`src/rtl/mem_port_arbiter_pkg.sv`:
```
// Shared definitions for the data-memory port arbiter: requester IDs,
// FSM state encoding and default bus widths.
package mem_port_arbiter_pkg;

  localparam int DEF_AW = 8;
  localparam int DEF_DW = 32;

  localparam logic [1:0] REQ_FETCH = 2'd0;
  localparam logic [1:0] REQ_LDST  = 2'd1;
  localparam logic [1:0] REQ_STACK = 2'd2;

  typedef enum logic [1:0] {
    ST_IDLE   = 2'd0,
    ST_ACCESS = 2'd1,
    ST_WAIT   = 2'd2
  } state_e;

endpackage

```
`src/rtl/mem_port_arbiter_if.sv`:
```
// Requester-side and memory-side signals of the arbiter, bundled for port use.
interface mem_port_arbiter_if
  import mem_port_arbiter_pkg::*;
#(
  parameter int N_REQ = 3,
  parameter int AW    = DEF_AW,
  parameter int DW    = DEF_DW
);

  // Handshake: a requester raises req[i] with we/addr/wdata stable and holds
  // them until ack[i]; ack is a single-cycle pulse, rdata valid only then.
  logic [N_REQ-1:0]    req;
  logic [N_REQ-1:0]    we;
  logic [N_REQ*AW-1:0] addr;
  logic [N_REQ*DW-1:0] wdata;
  logic [N_REQ-1:0]    ack;
  logic [DW-1:0]       rdata;

  logic                mem_en;
  logic                mem_we;
  logic [AW-1:0]       mem_addr;
  logic [DW-1:0]       mem_wdata;
  logic [DW-1:0]       mem_rdata;

  logic                busy;
  logic [1:0]          gnt_id;

  modport master (
    input  req, we, addr, wdata, mem_rdata,
    output ack, rdata, mem_en, mem_we, mem_addr, mem_wdata, busy, gnt_id
  );

  modport slave (
    output req, we, addr, wdata, mem_rdata,
    input  ack, rdata, mem_en, mem_we, mem_addr, mem_wdata, busy, gnt_id
  );

endinterface

```
`src/rtl/mem_port_arbiter_rr_arbiter.sv`:
```
// Round-robin requester selection; the rotating priority pointer advances
// past the winner only when the grant is accepted.
module mem_port_arbiter_rr_arbiter
  import mem_port_arbiter_pkg::*;
#(
  parameter int N_REQ = 3
) (
  input  logic             clk,
  input  logic             reset,
  input  logic [N_REQ-1:0] i_req,
  input  logic             i_accept,
  output logic [N_REQ-1:0] o_gnt,
  output logic [1:0]       o_gnt_idx,
  output logic             o_valid
);

  logic [1:0]       r_ptr;
  logic [N_REQ-1:0] w_gnt;
  logic [1:0]       w_idx;
  logic             w_valid;
  logic [2:0]       w_cand;

  // Walk the requesters starting at the pointer; first hit wins.
  always_comb begin
    w_gnt   = '0;
    w_idx   = REQ_FETCH;
    w_valid = 1'b0;
    w_cand  = '0;
    for (int k = 0; k < N_REQ; k++) begin
      w_cand = {1'b0, r_ptr} + 3'(k);
      if (w_cand >= 3'(N_REQ)) begin
        w_cand = w_cand - 3'(N_REQ);
      end
      if (!w_valid && i_req[w_cand[1:0]]) begin
        w_valid              = 1'b1;
        w_idx                = w_cand[1:0];
        w_gnt[w_cand[1:0]]   = 1'b1;
      end
    end
  end

  always_ff @(posedge clk) begin
    if (reset) begin
      r_ptr <= REQ_FETCH;
    end else if (i_accept && w_valid) begin
      r_ptr <= (w_idx == 2'(N_REQ - 1)) ? 2'd0 : w_idx + 2'd1;
    end
  end

  assign o_gnt     = w_gnt;
  assign o_gnt_idx = w_idx;
  assign o_valid   = w_valid;

endmodule

```
`src/rtl/mem_port_arbiter.sv`:
```
// Shares one single-port synchronous memory between N_REQ requesters with
// round-robin arbitration and one transaction in flight at a time.
module mem_port_arbiter
  import mem_port_arbiter_pkg::*;
#(
  parameter int N_REQ   = 3,
  parameter int AW      = DEF_AW,
  parameter int DW      = DEF_DW,
  parameter int MEM_LAT = 1
) (
  input  logic                clk,
  input  logic                reset,
  mem_port_arbiter_if.master  bus,
  output state_e              o_state
);

  localparam int CW = 2;

  state_e           r_state;
  state_e           w_next;
  logic             w_accept;
  logic             w_done;

  logic [N_REQ-1:0] w_gnt;
  logic [1:0]       w_gnt_idx;
  logic             w_gnt_valid;

  logic [CW-1:0]    r_cnt;
  logic [1:0]       r_gnt_id;
  logic [N_REQ-1:0] r_gnt_oh;
  logic             r_mem_en;
  logic             r_mem_we;
  logic [AW-1:0]    r_mem_addr;
  logic [DW-1:0]    r_mem_wdata;

  mem_port_arbiter_rr_arbiter #(
    .N_REQ (N_REQ)
  ) u_rr_arbiter (
    .clk       (clk),
    .reset     (reset),
    .i_req     (bus.req),
    .i_accept  (w_accept),
    .o_gnt     (w_gnt),
    .o_gnt_idx (w_gnt_idx),
    .o_valid   (w_gnt_valid)
  );

  always_ff @(posedge clk) begin
    if (reset) begin
      r_state <= ST_IDLE;
    end else begin
      r_state <= w_next;
    end
  end

  always_comb begin
    w_next   = r_state;
    w_accept = 1'b0;
    w_done   = 1'b0;
    case (r_state)
      ST_IDLE: begin
        if (w_gnt_valid) begin
          w_accept = 1'b1;
          w_next   = ST_ACCESS;
        end
      end
      ST_ACCESS: begin
        w_next = ST_WAIT;
      end
      ST_WAIT: begin
        if (r_cnt == '0) begin
          w_done = 1'b1;
          w_next = ST_IDLE;
        end
      end
      default: begin
        w_next = ST_IDLE;
      end
    endcase
  end

  // The memory-side registers double as the request latch: loading them at
  // the grant puts the access on the pins during the ACCESS cycle.
  always_ff @(posedge clk) begin
    if (reset) begin
      r_mem_en    <= 1'b0;
      r_mem_we    <= 1'b0;
      r_mem_addr  <= '0;
      r_mem_wdata <= '0;
      r_gnt_id    <= REQ_FETCH;
      r_gnt_oh    <= '0;
      r_cnt       <= '0;
    end else begin
      r_mem_en <= w_accept;
      r_mem_we <= w_accept & bus.we[w_gnt_idx];
      if (w_accept) begin
        r_mem_addr  <= bus.addr[w_gnt_idx*AW +: AW];
        r_mem_wdata <= bus.wdata[w_gnt_idx*DW +: DW];
        r_gnt_id    <= w_gnt_idx;
        r_gnt_oh    <= w_gnt;
      end
      if (r_state == ST_ACCESS) begin
        r_cnt <= CW'(MEM_LAT - 1);
      end else if (r_state == ST_WAIT && r_cnt != '0) begin
        r_cnt <= r_cnt - CW'(1);
      end
    end
  end

  assign bus.ack       = w_done ? r_gnt_oh : '0;
  assign bus.rdata     = bus.mem_rdata;
  assign bus.mem_en    = r_mem_en;
  assign bus.mem_we    = r_mem_we;
  assign bus.mem_addr  = r_mem_addr;
  assign bus.mem_wdata = r_mem_wdata;
  assign bus.busy      = (r_state != ST_IDLE);
  assign bus.gnt_id    = r_gnt_id;
  assign o_state       = r_state;

endmodule

```
`src/flat_wrapper.sv`:
```
// flat-port wrapper written by rule: the top's interface ports become plain ports
module mem_port_arbiter_flat import mem_port_arbiter_pkg::*;
#(
  parameter int N_REQ   = 3,
  parameter int AW      = DEF_AW,
  parameter int DW      = DEF_DW,
  parameter int MEM_LAT = 1
)
  (clk, reset, o_state, bus_req, bus_we, bus_addr, bus_wdata, bus_mem_rdata, bus_ack, bus_rdata, bus_mem_en, bus_mem_we, bus_mem_addr, bus_mem_wdata, bus_busy, bus_gnt_id);
  mem_port_arbiter_if #(.N_REQ(N_REQ), .AW(AW), .DW(DW)) bus_i ();
  input  logic clk;
  input  logic reset;
  output state_e o_state;
  input wire logic [$bits(bus_i.req)-1:0] bus_req;
  input wire logic [$bits(bus_i.we)-1:0] bus_we;
  input wire logic [$bits(bus_i.addr)-1:0] bus_addr;
  input wire logic [$bits(bus_i.wdata)-1:0] bus_wdata;
  input wire logic [$bits(bus_i.mem_rdata)-1:0] bus_mem_rdata;
  output wire logic [$bits(bus_i.ack)-1:0] bus_ack;
  output wire logic [$bits(bus_i.rdata)-1:0] bus_rdata;
  output wire logic [$bits(bus_i.mem_en)-1:0] bus_mem_en;
  output wire logic [$bits(bus_i.mem_we)-1:0] bus_mem_we;
  output wire logic [$bits(bus_i.mem_addr)-1:0] bus_mem_addr;
  output wire logic [$bits(bus_i.mem_wdata)-1:0] bus_mem_wdata;
  output wire logic [$bits(bus_i.busy)-1:0] bus_busy;
  output wire logic [$bits(bus_i.gnt_id)-1:0] bus_gnt_id;
  assign bus_i.req = bus_req;
  assign bus_i.we = bus_we;
  assign bus_i.addr = bus_addr;
  assign bus_i.wdata = bus_wdata;
  assign bus_i.mem_rdata = bus_mem_rdata;
  assign bus_ack = bus_i.ack;
  assign bus_rdata = bus_i.rdata;
  assign bus_mem_en = bus_i.mem_en;
  assign bus_mem_we = bus_i.mem_we;
  assign bus_mem_addr = bus_i.mem_addr;
  assign bus_mem_wdata = bus_i.mem_wdata;
  assign bus_busy = bus_i.busy;
  assign bus_gnt_id = bus_i.gnt_id;
  mem_port_arbiter #(.N_REQ(N_REQ), .AW(AW), .DW(DW), .MEM_LAT(MEM_LAT)) u_core (.clk(clk), .reset(reset), .bus(bus_i), .o_state(o_state));
endmodule
```
`config.mk`:
```
export PLATFORM = asap7
export DESIGN_NAME = mem_port_arbiter_flat
export DESIGN_NICKNAME = d
export VERILOG_FILES = /design/src/rtl/mem_port_arbiter_pkg.sv /design/src/rtl/mem_port_arbiter_if.sv /design/src/rtl/mem_port_arbiter_rr_arbiter.sv /design/src/rtl/mem_port_arbiter.sv /design/src/flat_wrapper.sv
export SDC_FILE = /design/constraint.sdc
export NUM_CORES = 1
export LEC_CHECK = 0
export BUFFER_PORTS_ARGS = -buffer_cell BUFx2_ASAP7_75t_R
export CAP_MARGIN = 15
export CORE_MARGIN = 1
export CORE_UTILIZATION = 40
export CORNER = BC
export CTS_BUF_LIST = BUFx16f_ASAP7_75t_R
export CTS_CLUSTER_DIAMETER = 30
export CTS_CLUSTER_SIZE = 40
export DETAILED_ROUTE_END_ITERATION = 7
export GPL_TIMING_DRIVEN = 1
export PLACE_DENSITY = 0.79
export SLEW_MARGIN = 20
export SYNTH_ARGS = -nofsm -noshare
export SYNTH_HDL_FRONTEND = slang
export SYNTH_HIERARCHICAL = 1
export SYNTH_MINIMUM_KEEP_SIZE = 0
export SYNTH_SLANG_ARGS = --single-unit
export TNS_END_PERCENT = 5
```
`constraint.sdc`:
```
# times in ps, capacitances in fF
create_clock -name clk -period 240 [get_ports clk]
set_input_delay 72 -clock clk [delete_from_list [all_inputs] [get_ports clk]]
set_output_delay 72 -clock clk [all_outputs]
set_load 1 [all_outputs]
```
; After elaboration in Yosys (flattened, before gate mapping)
; Index checks and enable logic that the tools add are counted.
; W data, S select, Z words.
[totals]
register_bits = 53
wordCells = 86
output_inout_bits = 82
[op_classes]
add_sub_neg = 7
reduce_logical = 15
eq_ne = 5
n_mux = 35
shifts = 2
order_cmp = 10
n_bitwise = 3
[op_table]
columns = operator, count
row1 = $shiftx A96 B8 Y32, 1
row2 = $shiftx A24 B6 Y8, 1
row3 = $mux W2, 9
row4 = $mux W1, 14
row5 = $lt A2 B3 Y1 const B, 4
row6 = $mux W3, 4
row7 = $bmux W1 S2, 4
row8 = $logic_and A1 B1 Y1, 7
row9 = $demux W1 S2, 3
row10 = $ge A2 B1 Y1 const B, 3
row11 = $ge A3 B2 Y1 const B, 2
row12 = $or A3 B3 Y3, 2
row13 = $pmux W2 S3, 1
row14 = $sub A2 B2 Y2 const B, 3
row15 = $eq A2 B2 Y1 const B, 2
row16 = $logic_not A2 Y1, 2
row17 = $reduce_bool A2 Y1, 2
row18 = $add A2 B1 Y3 const B, 1
row19 = $add A2 B2 Y3 const B, 1
row20 = $add A2 B1 Y2 const B, 1
row21 = $eq A2 B1 Y1 const B, 1
row22 = $ge A2 B2 Y1 const B, 1
row23 = $logic_not A1 Y1, 2
row24 = $ne A2 B1 Y1 const B, 1
row25 = other kinds (5), 5

; Logic depth before layout (Yosys ltp)
; Gate-level depths: netlist (run 1).
[logic_depth]
depth_word = 14
mapped_depth = 12

; Cells and area by module
; Netlist (run 1), hierarchy kept.
[by_module_without_submodules]
columns = module, instances, cells_each, area_per_inst_um2
row1 = mem_port_arbiter, 1, 358, 43.711
row2 = mem_port_arbiter_rr_arbiter, 1, 30, 3.047

; Worst setup path before layout (run 1)
; OpenSTA, ideal clock, no wires.
[synth_timing]
kind = input to register
startpoint = input bus_req[2]
endpoint = register u_core.r_mem_addr[0], in the netlist u_core/bus.mem_addr[0]
cell_stages = 10
setup_time_ps = 15.3
t_arrival_ps = 226.1
t_required_ps = 224.7
path_slack_ps = -1.4
path_cell_list = AO21x1 NAND2x1 AND2x2 BUFx2 INVx2 BUFx2 BUFx3 AOI21x1 OAI22x1 AO22x1
[synth_between]
word_cells_on_any_way = 19
classes_between = 1 x shift / 14 x mux / 4 x reduce/logical
[synth_rtl]
columns = item, line
row1 = "start, declared", flat_wrapper.sv:14  ; input wire logic [$bits(bus_i.req)-1:0] bus_req;
row2 = $bmux W1 S2, mem_port_arbiter_rr_arbiter.sv:34  ; if (!w_valid && i_req[w_cand[1:0]]) begin
row3 = $mux W1 (implied by the code), mem_port_arbiter_rr_arbiter.sv:34
row4 = $mux W1, mem_port_arbiter_rr_arbiter.sv:34
row5 = $logic_not A1 Y1, mem_port_arbiter_rr_arbiter.sv:34
row6 = $logic_and A1 B1 Y1, mem_port_arbiter_rr_arbiter.sv:34
row7 = $mux W1, mem_port_arbiter_rr_arbiter.sv:34
row8 = $logic_not A1 Y1, mem_port_arbiter_rr_arbiter.sv:34
row9 = $logic_and A1 B1 Y1, mem_port_arbiter_rr_arbiter.sv:34
row10 = $mux W2 *, mem_port_arbiter_rr_arbiter.sv:34
row11 = named net u_core.w_gnt_idx[0], mem_port_arbiter.sv:25  ; logic [1:0] w_gnt_idx;
row12 = $shiftx A24 B6 Y8 *, mem_port_arbiter.sv:97  ; r_mem_addr <= bus.addr[w_gnt_idx*AW +: AW];
row13 = "end signal, assigned", mem_port_arbiter.sv:97
row14 = "end, declared", mem_port_arbiter.sv:33  ; logic [AW-1:0] r_mem_addr;
; Mark *: on every way through the listed nets, which the timed path passes. The rest lies on a longest branch. The select of a mux whose other input is x is not followed.
; A chain may end at the register's enable or synchronous reset.

; Final worst setup path (run 1)
[layout_timing]
startpoint = register u_core.r_state[1], in the netlist u_core/o_state[1]
endpoint = output bus_ack[2]
[layout_between]
elab_chain_len = 3
[layout_rtl]
columns = item, line
row1 = "start, declared", mem_port_arbiter.sv:19  ; state_e r_state;
row2 = "start signal, assigned", mem_port_arbiter.sv:52  ; r_state <= w_next;
row3 = $eq A2 B2 Y1, mem_port_arbiter.sv:60  ; case (r_state)
row4 = $mux W1, mem_port_arbiter.sv:60
row5 = $mux W3, mem_port_arbiter.sv:110  ; assign bus.ack = w_done ? r_gnt_oh : '0;
row6 = "end, declared", flat_wrapper.sv:19  ; output wire logic [$bits(bus_i.ack)-1:0] bus_ack;
; No other way between the ends.

==> metrics.md, run 1 <==
| Metric | Value |
|---|---|
| Tot Pwr | `1142 uW` |
| Max-cap viol count | `0` |
| Later-pin clock latency in the skew report | `33 ps` |
| CTS Buf Count | `5` |
| DRC | `0` |
| Endpoints failing hold | `0` |
| Vias/cell | `6.686` |
| Startpoint class of the critical path | `register` |
| Commonest non-fill, non-tap cell in the layout | `BUFx2` |
| Drt total wl | `approximately 1200 microns` |
| Final non-filler cell total | `611` |
| Boundary pin count | `242` |
| Share of synthesized registers carrying an async set or reset | `0%` |
| Fillers | `596` |
| Vias in the first global route | `between 4000 and 5000` |
| # rows | `39` |
| Drt wl/cell | `2.028 microns` |
| Syn nets | `548` |
| Worst-path clk slew | `11 ps` |
| Placer Congestion | `roughly 0.55` |
| Yosys cell types | `27` |
| Final Util | `between 50% and 60%` |
| Fin. max-slew vios | `0` |
| Nets | `692` |
| Most frequent cells in the layout | `BUFx2, INVx1, DFFHQNx1, AND2x2, OA211x2` |
| Layout area overhead | `31.24%` |
| Starting density of the core | `around two fifths` |
| LEAKAGE | `roughly 0.036 uW` |
| Final period util | `95.88%` |
| Cell area after synthesis | `46.76 sq um` |
| IO buf count | `177` |
| Top FF cell, synth | `DFFHQNx1` |
| Synthesized flop and latch total | `53` |
| Multi-input logic area | `23.28 sq um` |
| Mapped Cells | `just under 400` |
| Die area | `164.1 sq um` |
| CTS tree | `done` |
| First-pass GRT wire length | `1934 microns` |
| Die W | `between 10 and 15 microns` |
| CP Class | `register to output port` |
| Yosys warns | `34` |
| CP Max Fanout | `3` |
| Hold Buf Count CTS | `0` |
| Maximum number of pins on one net before global-route repair | `27` |
| Layout Skew | `2.761 ps` |
| Setup Viol. Count Final | `0` |
| CP endpoint kind | `output port` |
| Seq/Total Area, Yosys | `roughly 33%` |
| WP data required | `168 ps` |
| Syn Area/Cell | `0.1205 sq um` |
| GRT Resource Usage Total | `9.064%` |
| Worst slew pin tran | `62.10 ps` |
| Min-delay worst type | `register to register` |
| Power per cell area | `approximately 19000 nW/um^2` |
| Slew margin rel. | `80.59%` |
| VDD IR max | `8606 uV` |
| Status | `complete, no violations` |
| Crit path DAT | `158 ps` |
| Placed insts | `601` |
| Clk root buf | `BUFx16f` |
| WHS | `around 46 ps` |
| Die Ht | `12.81 microns` |
| Inserted Diodes | `0` |
| Final min period | `230.1 ps` |
| Total grt overflow | `0` |
| H-tree depth | `2` |
| Via count | `4085` |
| Detailed placement HPWL | `1012 microns` |
| RSZ-0062 raised after global routing | `false` |
| Final worst setup slack | `9.893 ps` |
| DRT Pass-1 Iters | `4` |
| CORE AREA | `113.2 sq um` |
| Clock sinks | `53` |
| F_max | `4346 MHz` |
| Initial DRC count | `92` |
| Routed Antenna Nets | `0` |
| Layout cell share with drive strength beyond 1 | `57.22%` |
| FF/Latch Area | `15.47 sq um` |
| Setup Slack @ Placement | `-13.85 ps` |
| Clk buf depth | `2` |
[cell usage after synthesis (2+ instances only)]
master / instances / area share [%]
AND2x2: 49 / 9.2
AND3x1: 4 / 0.75
AO21x1: 36 / 6.7
AO221x1: 31 / 9.7
AO22x1: 10 / 2.8
AOI21x1: 9 / 2.2
BUFx12f: 2 / 1.1
BUFx2: 54 / 8.4
BUFx3: 4 / 0.75
BUFx6f: 4 / 1.2
DFFHQNx1: 53 / 33
INVx1: 57 / 5.3
NAND2x1: 7 / 1.3
NAND2x2: 2 / 0.62
NOR2x1: 4 / 0.75
OA211x2: 38 / 9.5
OA21x2: 3 / 0.65
OAI21x1: 2 / 0.50
OAI22x1: 10 / 3.1
OR3x1: 2 / 0.37
[sequential cells by signal, indices dropped and copies added, names as in the netlist]
signal and flops:
u_core/bus.gnt_id 2, u_core/bus.mem_addr 8, u_core/bus.mem_en 1, u_core/bus.mem_wdata 32, u_core/bus.mem_we 1, u_core/o_state 2
u_core/r_cnt 2, u_core/r_gnt_oh 3, u_core/u_rr_arbiter/r_ptr 2
[worst max-delay path, stage by stage (launching register included)]
cell and delay (ps):
DFFHQNx2 44, INVx1 13, AND3x1 25, NAND2x1 15
NOR2x1 11, BUFx2 15
[power breakdown]
part | total [uW] | internal (uW) | switching [uW]
logic | 372 | 210 | 162
clock network | 355 | 229 | 126
registers | 415 | 397 | 18.6
[stage by stage]
step / area, sq um / TNS (ps)
after floorplan: 46.79 / 0
after global placement: 59.17 / -116.4
after detailed placement: 59.17 / -292.4
after CTS: 61.18 / 0
after global routing: 61.37 / 0
final: 61.37 / 0
[final timing paths]
check	endpoint	slack, ps	start	cells after the start
setup / recovery	bus_ack[2]	10	u_core/o_state[1]	5
hold / removal	u_core/r_cnt[1]	46	u_core/r_cnt[1]	2
setup reg to reg	u_core/bus.mem_wdata[13]	33	u_core/u_rr_arbiter/r_ptr[1]	9
hold reg to reg	u_core/r_cnt[1]	46	u_core/r_cnt[1]	2
[cells by family (layout without fill, tap and decap cells)]
| kind of cell | count (synthesis) | after routing | synth area share (%) |
|---|---|---|---|
| compound gates | 140 | 140 | 35.45 |
| buf+inv | 123 | 268 | 17.15 |
| simple gates | 71 | 71 | 14.00 |
| flops | 53 | 53 | 33.05 |
| xor+xnor | 1 | 1 | 0.3430 |
[metal layers]
| layer | wire (microns) | GRT usage (%) |
|---|---|---|
| M6 | 6 | 0.4987 |
| M4 | 140 | 3.716 |
| M5 | 82 | 3.486 |
| M3 | 562 | 17.30 |
| M2 | 448 | 19.67 |
| M7 | 0 | 0 |
[what timing repair did]
item / CTS / global route
setup endpoints to repair: 0 / 3
setup buffers: 0 / 2
resized for setup: 0 / 1
[layout make-up]
cell class                 count  share of cell area, %
clock inverter                 2                 0.1426
timing repair buffer         201                  25.59
multi-input combinational    212                  37.94
clock buffer                   6                  3.136
sequential                    53                  25.21
tap                           78                  3.706
inverter                      59                  4.277
No activity file was read; power rests on OpenSTA's default activity.
==> inputs of run 2 (changes only) <==
--- a/config.mk
+++ b/config.mk
@@ -5,17 +5,18 @@
 export SDC_FILE = /design/constraint.sdc
 export NUM_CORES = 1
 export LEC_CHECK = 0
+export ABC_AREA = 1
 export BUFFER_PORTS_ARGS = -buffer_cell BUFx2_ASAP7_75t_R
 export CAP_MARGIN = 15
 export CORE_MARGIN = 1
-export CORE_UTILIZATION = 40
+export CORE_UTILIZATION = 43
 export CORNER = BC
 export CTS_BUF_LIST = BUFx16f_ASAP7_75t_R
 export CTS_CLUSTER_DIAMETER = 30
 export CTS_CLUSTER_SIZE = 40
 export DETAILED_ROUTE_END_ITERATION = 7
 export GPL_TIMING_DRIVEN = 1
-export PLACE_DENSITY = 0.79
+export PLACE_DENSITY = 0.8
 export SLEW_MARGIN = 20
 export SYNTH_ARGS = -nofsm -noshare
 export SYNTH_HDL_FRONTEND = slang
==> run 2 against run 1 <==
Compared with the run above: the run now ends with negative setup slack unresolved; sequential cell count unchanged; highest routed layer unchanged; routed wire length up 15%; count of clock-buffer cells in the layout is 1 lower; largest cell class unchanged; final cell count is 24% higher.
==> metrics.md, run 2 <==
| Metric | Value |
|---|---|
| WHS | `42.46 ps` |
| Mapped Cells | `488` |
| Setup TNS | `-72.14 ps` |
| Die area | `180.1 sq um` |
| Starting density of the core | `43.41%` |
| Via count | `4842` |
| Drt wl/cell | `1.875 microns` |
| Max-cap viol count | `0` |
| Final Util | `59.56%` |
| Tot Pwr | `1893 uW` |
| CTS tree | `done` |
| Routed wl M4 | `127 microns` |
| Worst path max stage delay | `just under 40 ps` |
| Status | `finished, violations left` |
| Final min period | `244.8 ps` |
| Syn Area/Cell | `0.1149 sq um` |
| Wl on M2 | `487 microns` |
| Die W | `13.42 microns` |
| Routed Antenna Nets | `0` |
| Share of synthesized registers carrying an async set or reset | `0%` |
| Synthesized flop and latch total | `53` |
| CP Max Fanout | `8` |
| Hold Buf Count CTS | `0` |
| Area leader, netlist | `DFFHQNx1` |
| Hold-critical path depth | `1` |
| Total grt overflow | `0` |
| Worst-path clk slew | `10 ps` |
| Clock sinks | `53` |
| Worst path slowest cell | `DFFHQNx1` |
| CP Class | `register to register` |
| Drt total wl | `1421 microns` |
| M3 wire length | `approximately 690 microns` |
| Nets | `833` |
| Inserted Diodes | `0` |
| # rows | `42` |
| Placer Congestion | `roughly 0.56` |
| Critical-path cell list | `BUFx6f -> INVx6 -> NAND2x2 -> NOR2x1 -> NOR2x1 -> NAND2x1 -> NAND2x2 -> OAI21x1 -> NOR2x1 -> INVx3 -> BUFx12f -> BUFx6f -> BUFx3 -> OAI21x1 -> NAND2x1 -> AOI21x1` |
| Slew margin rel. | `85.25%` |
| Setup Viol. Count Final | `32` |
| IO buf count | `177` |
| Maximum number of pins on one net before global-route repair | `21` |
| F_max | `4084 MHz` |
| Commonest non-fill, non-tap cell in the layout | `BUFx2` |
| Top layer reached by signal wires | `M6` |
| GRT Resource Usage Total | `9.429%` |
| RSZ-0062 raised after global routing | `true` |
| Crit path DAT | `approximately 270 ps` |
| Synth top area share | `27.55%` |
| Largest register FFs | `32` |
| WP data required | `262 ps` |
| CORE AREA | `129.2 sq um` |
| Initial DRC count | `84` |
| Seq/Total Area, Yosys | `27.55%` |
| Final worst setup slack | `-4.832 ps` |
| Detailed placement HPWL | `approximately 1100 microns` |
| DRT Pass-1 Iters | `4` |
| Layout cell share with drive strength beyond 1 | `46.74%` |
| DRC | `0` |
| LEAKAGE | `0.04594 uW` |
| Dpl cell area | `between 70 and 80 sq um` |
| First-pass GRT wire length | `2181 microns` |
| Boundary pin count | `~240` |
| Final period util | `102.0%` |
| Cell area after synthesis | `56.09 sq um` |
| Top cell by count, worst path | `NOR2x1` |
| Design Area, Final | `76.95 sq um` |
| VDD IR max | `7475 uV` |
| Startpoint class of the critical path | `register` |
| Vias/cell | `around 6.4` |
| Most numerous cell in the Yosys netlist | `AOI21x1` |
| Later-pin clock latency in the skew report | `approximately 33 ps` |
| Endpoints failing hold | `0` |
| Top FF cell, synth | `DFFHQNx1` |
| Worst slew pin tran | `between 40 and 50 ps` |
| H-tree depth | `2` |
| Layout Skew | `about 2.3 ps` |
| Fin. max-slew vios | `0` |
| Power per cell area | `24590 nW/um^2` |
| Clk root buf | `BUFx16f` |
| Synth cell count leaders | `AOI21x1, INVx1, BUFx2` |
| Failing checks | `negative setup slack` |
| Yosys cell types | `27` |
| Min-delay worst type | `register to register` |
| Syn nets | `648` |
| Reg2Reg Depth | `16` |
| Layout area overhead | `37.20%` |
| Vias in the first global route | `4768` |
| Fillers | `650` |
| Die Ht | `~13 microns` |
| Clk buf depth | `2` |
| CTS Buf Count | `5` |
| Yosys warns | `34` |
| CP endpoint kind | `register` |
| Most frequent cells in the layout | `BUFx2, AOI21x1, INVx1, DFFHQNx1, OAI21x1` |
| Synth area leaders | `DFFHQNx1, AOI21x1, OAI21x1` |
## run 2: changes by cell type after synthesis, moves of 15 or more
| cell | change |
|---|---|
| AO221x1 | -31 |
| OAI21x1 | +41 |
| OA211x2 | -38 |
| OA21x2 | +31 |
| INVx1 | +18 |
| AND2x2 | -47 |
| NOR2x1 | +26 |
| NAND2x1 | +15 |
| AOI21x1 | +76 |
## run 2: cell type report
| type | instances | area [sq um] | share of cell area, % |
|---|---|---|---|
| repair buffers | 245 | 21.24 | 27.61 |
| well taps | 84 | 2.449 | 3.183 |
| inverters | 79 | 3.762 | 4.888 |
| flip-flops and latches | 53 | 15.45 | 20.08 |
| clock buffers | 5 | 1.604 | 2.084 |
| clock inverters | 3 | 0.1604 | 0.2084 |
| multi-input cells | 289 | 32.28 | 41.95 |
## run 2: per-layer routing
layer,GRT usage (%),vias to the layer above
M1,-,1918
M2,19.23,2458
M3,18.93,295
M4,3.306,157
M5,4.594,14
M6,0.2136,0
M7,0,-
## run 2: final timing paths
path | startpoint | endpoint | slack, ps
max | u_core/u_rr_arbiter/r_ptr[1] | u_core/bus.mem_wdata[31] | -5
min | u_core/bus.gnt_id[1] | u_core/bus.gnt_id[1] | 42
max reg2reg | u_core/u_rr_arbiter/r_ptr[1] | u_core/bus.mem_wdata[31] | -5
min reg2reg | u_core/bus.gnt_id[1] | u_core/bus.gnt_id[1] | 42
## run 2: report_power, final
part | switching [uW] | internal, uW
combinational | 559 | 529
sequential | 39.3 | 439
clock | 133 | 194
## run 2: per-stage QoR
step | worst slack [ps] | std cells
6_report | -4.832 | 758
3_5_place_dp | -32.09 | 734
3_3_place_gp | -27.61 | 734
4_1_cts | -0.3169 | 743
2_1_floorplan | -11.54 | 488
5_1_grt | -15.67 | 758
## run 2: worst max-delay path: cells and delay by family, from the launching register on
family | cells | cell delay, ps
AO/OA/AOI/OAI | 3 | 29
buffers and inverters | 6 | 82
flip-flops | 1 | 38
AND/OR/NAND/NOR | 7 | 79
## run 2: logic make-up (layout without fill, tap and decap cells)
logic type,after synthesis,in the layout,synth area share [%]
simple gates,84,85,16.06
compound gates,203,203,39.62
buf+inv,147,332,16.45
xor+xnor,1,1,0.3119
flops,53,53,27.55
## run 2: repair_timing
action / 4_1_cts / 5_1_grt
setup buffers: 0 / 15
cloned: 1 / 1
hold endpoints to repair: 0 / 0
setup endpoints to repair: 38 / 42
gates resized for setup: 7 / 16
pin swaps: 5 / 36
==> inputs of run 3 (changes only) <==
--- a/config.mk
+++ b/config.mk
@@ -6,7 +6,7 @@
 export NUM_CORES = 1
 export LEC_CHECK = 0
 export ABC_AREA = 1
-export BUFFER_PORTS_ARGS = -buffer_cell BUFx2_ASAP7_75t_R
+export BUFFER_PORTS_ARGS = -buffer_cell BUFx4_ASAP7_75t_R
 export CAP_MARGIN = 15
 export CORE_MARGIN = 1
 export CORE_UTILIZATION = 43
==> run 3 against run 2 <==
Compared with the run above: the flow still finishes with violations (negative setup slack); sequential power about the same; power decreased by 2.1%; non-clock buffer count is 19 lower; clock power about the same; sequential share of layout area decreased by 0.66 points; utilization grew 2.0 points; sequential cell count is the same; die area did not move; largest cell class unchanged; largest power group unchanged.
==> metrics.md, run 3 (synthesis gave the netlist of run 2 again) <==
| Metric | Value |
|---|---|
| Later-pin clock latency in the skew report | `33 ps` |
| Multi-input logic area | `32.00 sq um` |
| Fillers | `675` |
| Min-delay worst type | `register to register` |
| CTS Buf Count | `5` |
| Routed Antenna Nets | `0` |
| Clk pwr share | `approximately 17%` |
| Placed insts | `728` |
| GRT Resource Usage Total | `9.370%` |
| CTS tree | `done` |
| Clock sinks | `between 50 and 60` |
| RSZ-0062 raised after global routing | `true` |
| Status | `finished, violations left` |
| Layout Skew | `2.455 ps` |
| Seq pwr share | `25.7%` |
| Final non-filler cell total | `742` |
| Hold Buf Count CTS | `0` |
| F_max | `between 4000 and 5000 MHz` |
| Inserted Diodes | `0` |
| Vias in the first global route | `4786` |
| RR Endpoint | `u_core/bus.mem_wdata[27]` |
| Drt total wl | `1407 microns` |
| CP Class | `register to register` |
| Slew margin rel. | `84.69%` |
| Largest register FFs | `32` |
| Wl on M2 | `521 microns` |
| Total grt overflow | `0` |
| Setup Viol. Count Final | `3` |
| P_int | `1143 uW` |
| Net Sw Frac | `a little under two fifths` |
| Starting density of the core | `43.41%` |
| Layout cell share with drive strength beyond 1 | `44.83%` |
| DRC | `0` |
| WHS | `42.20 ps` |
| Worst-path clk slew | `10 ps` |
| VDD IR max | `8705 uV` |
| Initial DRC count | `70` |
| Clk root buf | `BUFx16f` |
| CP Max Fanout | `6` |
| DRT Pass-1 Iters | `4` |
| Combinational share of power | `56.9%` |
| H-tree depth | `2` |
| # rows | `42` |
| Final worst setup slack | `-1.394 ps` |
| CORE AREA | `129.2 sq um` |
| Failing checks | `negative setup slack` |
| First-pass GRT wire length | `2194 microns` |
| Detailed placement HPWL | `1118 microns` |
| Via count | `4687` |
| Die W | `13.42 microns` |
| Clk buf depth | `2` |
| Reg2Reg Depth | `14` |
| Boundary pin count | `242` |
| Drt wl/cell | `1.896 microns` |
| Top layer reached by signal wires | `M6` |
| Die area | `~180 sq um` |
| M3 wire length | `670 microns` |
| Endpoints failing hold | `0` |
| Worst Setup EP | `u_core/bus.mem_wdata[27]` |
| Most frequent cells in the layout | `BUFx4, AOI21x1, INVx1, DFFHQNx1, OAI21x1` |
| LEAKAGE | `0.04868 uW` |
| Startpoint class of the critical path | `register` |
| Critical Path Start | `u_core/u_rr_arbiter/r_ptr[0]` |
| Fin. max-slew vios | `0` |
| Power per cell area | `approximately 23000 nW/um^2` |
| Commonest non-fill, non-tap cell in the layout | `BUFx4` |
| Final period util | `100.6%` |
| Worst slew pin tran | `between 40 and 50 ps` |
| Max-cap viol count | `0` |
| Crit path DAT | `~260 ps` |
| Switching power | `709.6 uW` |
| WP data required | `between 200 and 300 ps` |
| CP endpoint kind | `register` |
| FF/Latch Area | `15.45 sq um` |
| Maximum number of pins on one net before global-route repair | `43` |
| Final min period | `241.4 ps` |
| Worst r2r src | `u_core/u_rr_arbiter/r_ptr[0]` |
| IO buf count | `177` |
| Die Ht | `13.42 microns` |
| Vias/cell | `6.317` |
| Placer Congestion | `0.5534` |
| Layout area overhead | `41.83%` |
| R2R Setup Slk | `-1 ps` |
| Routed wl M4 | `109 microns` |
| Nets | `817` |
==> run 3: cell types whose count changed in the layout (fill, tap and decap cells not counted), sizes merged <==
cell,before,now
BUF,250,231
INV,82,85
==> run 3: layout make-up <==
class	instances	share of cell area [%]
Multi-Input combinational cell	289	40.23
Timing Repair Buffer	226	29.89
Sequential cell	53	19.43
Inverter	79	4.784
Tap cell	84	3.079
Clock buffer	5	2.016
Timing Repair inverter	3	0.3482
Clock inverter	3	0.2199
==> run 3: critical path, stage by stage (launching register included) <==
cell and delay, ps:
DFFHQNx1 38, BUFx6f 17, BUFx3 17, NAND3x2 8, NAND2x1 14, NOR2x2 10, NAND2x2 13, OAI21x1 10
NOR2x1 12, INVx3 13, BUFx6f 16, NOR2x2 14, BUFx3 23, AOI21x1 10, AOI21x1 9
==> run 3: timing repair <==
action                     4_1_cts  5_1_grt
setup endpoints to repair       14       42
setup buffers                    0        1
gates cloned                     1        4
pin swaps                        2        6
gates resized for setup          5       10
==> run 3: how the worst min path moves through the flow <==
| stage | start | to | slack [ps] | depth (start not counted) |
|---|---|---|---|---|
| after detailed placement | u_core/bus.gnt_id[1] | u_core/bus.gnt_id[1] | 42 | 1 |
| after global placement | u_core/bus.gnt_id[1] | u_core/bus.gnt_id[1] | 41 | 1 |
| after floorplan | u_core/bus.gnt_id[1] | u_core/bus.gnt_id[1] | 39 | 1 |
| final | u_core/bus.gnt_id[1] | u_core/bus.gnt_id[1] | 42 | 1 |
| after global routing | u_core/bus.gnt_id[1] | u_core/bus.gnt_id[1] | 44 | 1 |
| after CTS | u_core/bus.gnt_id[1] | u_core/bus.gnt_id[1] | 42 | 1 |
==> run 3: power groups by stage <==
stage	Clock (uW)	Sequential, uW	Combinational, uW
2_1_floorplan	0	482	767
3_3_place_gp	0	485	995
3_5_place_dp	0	485	1010
4_1_cts	327	477	1020
5_1_grt	336	480	1100
6_report	323	476	1050
==> run 3: routing by layer <==
metal / global-route usage [%] / vias up
M6: 0.2136 / 0
M5: 3.828 / 12
M1: - / 1885
M3: 19.03 / 271
M7: 0 / -
M2: 20.05 / 2360
M4: 2.663 / 159
==> run 3: stage by stage <==
step	TNS [ps]	setup WS [ps]	cell area (sq um)	power (uW)	util, %
4_1_cts	-0.1865	-0.1865	78.72	1827	60.92
3_5_place_dp	-1105	-33.53	76.52	1491	59.22
3_3_place_gp	-980.7	-28.32	76.52	1480	59.22
5_1_grt	-306.5	-10.19	79.55	1916	61.57
6_report	-2.447	-1.394	79.55	1852	61.57
2_1_floorplan	-392.3	-11.54	57.47	1249	-
